--- config.mk ---
export PLATFORM = ihp-sg13g2
export DESIGN_NAME = magnetron_ctrl
export DESIGN_NICKNAME = d
export VERILOG_FILES = /design/src/rtl/magnetron_ctrl.sv
export SDC_FILE = /design/constraint.sdc
export NUM_CORES = 1
export LEC_CHECK = 0
export ABC_AREA = 1
export BUFFER_PORTS_ARGS = -buffer_cell sg13g2_buf_2
export CORE_MARGIN = 17
export CORE_UTILIZATION = 57
export DETAILED_ROUTE_END_ITERATION = 16
export PLACE_DENSITY_LB_ADDON = 0.1
export SYNTH_ARGS = -nofsm -noshare
export SYNTH_HDL_FRONTEND = slang
export SYNTH_SLANG_ARGS = --single-unit
--- constraint.sdc ---
create_clock -name clk -period 1.41 [get_ports clk]
set_clock_uncertainty 0.1 [all_clocks]
set_input_delay 0.282 -clock clk [delete_from_list [all_inputs] [get_ports clk]]
set_output_delay 0.282 -clock clk [all_outputs]
set_load 0.02 [all_outputs]
--- src/rtl/magnetron_ctrl.sv ---
// Microwave magnetron controller: synchronised, debounced buttons, a door-interlocked
// IDLE/COOK/PAUSE/DONE state machine, power-level PWM on the magnetron enable, and
// one-cycle set/reset pulses for the legacy SR-latch path.
module magnetron_ctrl #(
    parameter int DEB_CYCLES   = 4,
    parameter int PWR_W        = 3,
    parameter int PWM_PRESCALE = 1
) (
    input  logic             clk,
    input  logic             rst,
    input  logic             startn,
    input  logic             stopn,
    input  logic             clrn,
    input  logic             door_closed,
    input  logic             timer_done,
    input  logic [PWR_W-1:0] power_level,
    output logic             mag_on,
    output logic             set,
    output logic             reset,
    output logic             done,
    output logic [1:0]       state
);

    typedef enum logic [1:0] {
        IDLE  = 2'b00,
        COOK  = 2'b01,
        PAUSE = 2'b10,
        DONE  = 2'b11
    } state_t;

    localparam int CNT_W = $clog2(DEB_CYCLES + 1);
    localparam logic [CNT_W-1:0] CNT_MAX = CNT_W'(DEB_CYCLES);
    localparam int PRE_W = (PWM_PRESCALE > 1) ? $clog2(PWM_PRESCALE) : 1;
    localparam logic [PRE_W-1:0] PRE_MAX = PRE_W'(PWM_PRESCALE - 1);
    localparam logic [PWR_W-1:0] TICK_MAX = PWR_W'((1 << PWR_W) - 2);

    // Button index: 0 = start, 1 = stop, 2 = clear (all active-low on the pins)
    logic [2:0]       btn_p0, btn_p1;
    logic             door_p0, door_p1;
    logic [CNT_W-1:0] deb_cnt [3];
    logic [2:0]       deb_hit;
    logic [2:0]       press;

    state_t           state_q, state_nxt;
    logic [PWR_W-1:0] lvl_q, lvl_nxt;
    logic [PWR_W-1:0] tick_q, tick_nxt;
    logic [PRE_W-1:0] pre_q, pre_nxt;
    logic             enter_cook, leave_cook;

    logic start_ev, stop_ev, clr_ev, door_ok;

    assign start_ev = press[0];
    assign stop_ev  = press[1];
    assign clr_ev   = press[2];
    assign door_ok  = door_p1;

    assign state = state_q;
    assign done  = (state_q == DONE);

    // Two-flop synchronisers; buttons clear to released, door clears to open (safe side)
    always_ff @(posedge clk) begin
        if (rst) begin
            btn_p0  <= 3'b111;
            btn_p1  <= 3'b111;
            door_p0 <= 1'b0;
            door_p1 <= 1'b0;
        end else begin
            btn_p0  <= {clrn, stopn, startn};
            btn_p1  <= btn_p0;
            door_p0 <= door_closed;
            door_p1 <= door_p0;
        end
    end

    // Debounce: count consecutive low samples, strobe once the count has sat at its ceiling
    always_ff @(posedge clk) begin
        for (int i = 0; i < 3; i++) begin
            if (rst || btn_p1[i]) begin
                deb_cnt[i] <= '0;
                deb_hit[i] <= 1'b0;
                press[i]   <= 1'b0;
            end else begin
                if (deb_cnt[i] != CNT_MAX) deb_cnt[i] <= deb_cnt[i] + 1'b1;
                press[i]   <= (deb_cnt[i] == CNT_MAX) && !deb_hit[i];
                deb_hit[i] <= (deb_cnt[i] == CNT_MAX);
            end
        end
    end

    // Next-state logic; within a cycle clear beats door-open beats timer beats stop beats start
    always_comb begin
        state_nxt = state_q;
        unique case (state_q)
            IDLE: begin
                if (start_ev && door_ok && !timer_done) state_nxt = COOK;
            end
            COOK: begin
                if (clr_ev)          state_nxt = IDLE;
                else if (!door_ok)   state_nxt = PAUSE;
                else if (timer_done) state_nxt = DONE;
                else if (stop_ev)    state_nxt = PAUSE;
            end
            PAUSE: begin
                if (clr_ev)                     state_nxt = IDLE;
                else if (timer_done)            state_nxt = DONE;
                else if (stop_ev)               state_nxt = IDLE;
                else if (start_ev && door_ok)   state_nxt = COOK;
            end
            DONE: begin
                if (clr_ev || !door_ok) state_nxt = IDLE;
            end
            default: state_nxt = IDLE;
        endcase
    end

    assign enter_cook = (state_nxt == COOK) && (state_q != COOK);
    assign leave_cook = (state_q == COOK) && (state_nxt != COOK);

    // PWM frame: latch level and restart the frame on every entry, otherwise advance while cooking
    always_comb begin
        lvl_nxt  = lvl_q;
        tick_nxt = tick_q;
        pre_nxt  = pre_q;
        if (enter_cook) begin
            lvl_nxt  = power_level;
            tick_nxt = '0;
            pre_nxt  = '0;
        end else if (state_q == COOK) begin
            if (pre_q == PRE_MAX) begin
                pre_nxt  = '0;
                tick_nxt = (tick_q == TICK_MAX) ? '0 : tick_q + 1'b1;
            end else begin
                pre_nxt = pre_q + 1'b1;
            end
        end
    end

    // Control registers: state, PWM counters and the registered magnetron/pulse outputs
    always_ff @(posedge clk) begin
        if (rst) begin
            state_q <= IDLE;
            tick_q  <= '0;
            pre_q   <= '0;
            mag_on  <= 1'b0;
            set     <= 1'b0;
            reset   <= 1'b0;
        end else begin
            state_q <= state_nxt;
            tick_q  <= tick_nxt;
            pre_q   <= pre_nxt;
            mag_on  <= (state_nxt == COOK) && (tick_nxt < lvl_nxt);
            set     <= enter_cook;
            reset   <= leave_cook;
        end
    end

    // Latched power level is pure data; it only matters once COOK has been entered
    always_ff @(posedge clk) begin
        lvl_q <= lvl_nxt;
    end

endmodule

==> impl_metrics.py <==
metrics = {
    "yosys": {
        "netlist-cell-type-count": 20,
        "synthCells": 165,
        "avgSynthCellArea_um2": 16.4,
        "synth_seq_cells": 34,
        "ys_top_cells_by_count": "dfrbpq_1, nand2_1, nor2_1, inv_1, nor3_1",
        "synth_area_leader_cell": "dfrbpq_1",
        "yosys.area.top_type_share_pct": 61.4,
        "synth_ff_type": "dfrbpq_1",
        "yosysMostFrequentCell": "dfrbpq_1",
        "synth.area.top_cells": "dfrbpq_1, nand2_1, nor2_1",
        "seq_area_frac_synth_pct": 61.4,
        "synth_warnings": 1,
        "synthesis.area_um2": 2710,
    },
    "placed_design": {
        "place_hpwl_mm": 3.12,
        "placed_cells": 219,
        "routabilityCongestion": 0.472,
        "io_buffers": 15,
        "dp_slack_ns": -0.0728,
    },
    "global_routing": {
        "grt_max_degree": 9,
        "grt_pass1_wl_mm": 6.76,
        "gr-total-overflow": 0,
        "grt_usage_pct": 5.94,
        "grt_pass1_vias": 1172,
        "grt_antenna_before_repair": 0,
    },
    "cells_and_area": {
        "nets": 246,
        "layout-drive-gt1-share_pct": 20.0,
        "fillers": 214,
        "final_cells": 240,
        "area_delta_synth_final_pct": 23.2,
        "n_antenna_cell": 0,
    },
    "timing": {
        "slew-limit-headroom_pct": 93.2,
        "fin_crit_sh_pct": 95.3,
        "setup-tns-final_ns": 0,
        "period_minus_slack_ns": 1.34,
        "max_freq_mhz": 744,
        "tightest_slew_ns": 0.170,
        "setup_slack_ns": 0.0665,
        "rsz0062_at_grt": "yes",
        "drv_fanout": 0,
        "hold-worst-slack_ns": 0.0957,
        "drv_slew": 0,
        "hold_viol": 0,
        "setup_violations": 0,
    },
    "setup_path": {
        "crit_path_max_incr_delay_ns": 0.22,
        "critPathKind": "reg -> reg",
        "path_cells": "inv_4, nor2_2, nand2_2, nand2_2, nand2_2, nand2_2, nand3_1, nor2_2, nand2_1, nand2_2, nand2_2, nor2_2, nor2_2, nor2b_1",
        "crit_arrival_ns": 1.36,
        "cp.required_ns": 1.43,
        "critPathMaxFanout": 4,
        "start_kind": "flip-flop",
        "critPathCaptureType": "flip-flop",
        "path_buf_inv": 1,
        "crit_family": "simple AND/OR/NAND/NOR gates",
        "cp_common_cell": "nand2_2",
        "crit_slowest_cell": "dfrbpq_2",
    },
    "die": {
        "row_count": 17,
        "die_h_um": 103,
        "die-area_um2": 10600,
        "coreArea_um2": 4410,
        "well_tap_count": 0,
        "start_util_pct": 61.5,
        "chipWidth_um": 103,
        "io_pins": 16,
    },
    "pwr": {
        "p_int_mw": 1.46,
        "clkPwrFrac_pct": 20.5,
        "power_density_nw_per_um2": 512,
        "p_sw_share_pct": 14.5,
        "p_comb_share_pct": 3.1,
        "ir_worst_vdd_v": 0.00481,
        "p_leak_nw": 77.8,
        "power_mw": 1.71,
        "power_switching_uw": 248,
        "seqPwrFrac_pct": 76.4,
    },
    "drt": {
        "viasPerCell": 4.76,
        "route.metal3.wl_mm": 1.57,
        "drt_iter0_drc": 31,
        "drc_errors": 0,
        "wl_metal2_mm": 2.45,
        "firstDrtPassIters": 4,
        "wl_metal4_um": 76,
        "routed_wl_mm": 4.09,
        "final_antenna_net_count": 0,
        "wl_per_cell_um": 17.0,
        "vias": 1143,
    },
    "worst_hold_path": {
        "hp-class": "in -> reg",
    },
    "clock_network": {
        "clock_path_buffers": 2,
        "clock_latency_ns": 0.24,
        "h-tree-depth": 3,
        "hold_buffers": 0,
        "clock-sinks": 34,
        "numCtsBuffers": 9,
        "path_clk_slew_ns": 0.06,
        "cts_tree": "built",
        "cts-root-buf": "buf_2",
    },
    "status": {
        "outcome": "complete, no violations",
    },
    "run": {
        "drv_cap": 0,
    },
}
kinds of logic (layout without fill, tap and decap cells):
kind of cell,count (synthesis),count (layout),share of synthesized area (%)
compound gates,2,2,0.669
xor+xnor,3,3,1.61
buf+inv,22,64,5.02
flops,34,34,61.4
other cells,1,34,0.268
simple gates,103,103,31.0
flip-flops by register name (all words and copies together), names as in the netlist:
name / cells
lvl_q: 3
state: 2
tick_q: 3
set: 1
btn_p1: 3
mag_on: 1
press: 3
door_p0: 1
reset: 1
deb_hit: 3
btn_p0: 3
door_ok: 1
deb_cnt: 9
metal layers:
metal | share of wire, % | vias up | track usage [%]
Metal5 | 0 | - | 0
Metal4 | 1.9 | 0 | 0.137
Metal3 | 38 | 15 | 8.19
Metal2 | 60 | 488 | 16.6
Metal1 | - | 640 | -
cell type report:
type | count | area, um2 | share of cell area (%)
multi-input combinational | 108 | 949 | 28.4
inverter | 21 | 122 | 3.64
tie | 34 | 247 | 7.39
clock inverter | 6 | 32.7 | 0.978
clock buffer | 9 | 81.6 | 2.45
timing repair buffer | 28 | 238 | 7.12
sequential | 34 | 1670 | 50.0
stage by stage:
stage          utilization (%)  cell area [um2]
2_1_floorplan                -             2950
3_3_place_gp              71.0             3130
3_5_place_dp              71.0             3130
4_1_cts                   73.9             3260
5_1_grt                   75.7             3340
6_report                  75.7             3340
path summary, 6_finish.rpt:
path                                            start                   end  slack, ns  cells after the start
worst max-delay path              state[0]$_SDFF_PP0_     mag_on$_SDFF_PP0_       0.07                     14
worst min-delay path                           startn  btn_p0[0]$_SDFF_PP1_        0.1                      2
worst min register to register  deb_hit[1]$_SDFF_PP0_   press[1]$_SDFF_PP0_       0.15                      1
worst max register to register    state[0]$_SDFF_PP0_     mag_on$_SDFF_PP0_       0.07                     14
placed cells by master, fill, tap and decap left out:
cell type and n:
nor2b_1 3, nor2b_2 1, xor2_1 3, inv_1 25, a21oi_1 1, o21ai_1 1, inv_2 1, nor3_1 9
dfrbpq_1 32, dfrbpq_2 2, and2_1 1, buf_2 24, nor2_2 5, nand3_1 3, inv_4 1, nor2_1 29
nor3_2 2, and3_1 1, buf_1 12, nand2_1 27, buf_4 1, nand2b_1 9, nand4_1 2, tiehi 34
nand2_2 11
timing repair:
item                                    in CTS  in global routing
setup buffers                                2                  4
endpoints found under the setup margin       1                  2
gates resized for setup                      0                 13
pin swaps                                    1                  5
power groups by stage:
stage | Clock [mW] | Sequential (mW) | Combinational, mW
4_1_cts | 0.364 | 1.31 | 0.0492
3_5_place_dp | 0 | 1.33 | 0.0490
2_1_floorplan | 0 | 1.33 | 0.0344
5_1_grt | 0.404 | 1.30 | 0.0600
6_report | 0.350 | 1.31 | 0.0529
3_3_place_gp | 0 | 1.33 | 0.0464
No activity file was read; power rests on OpenSTA's default activity.
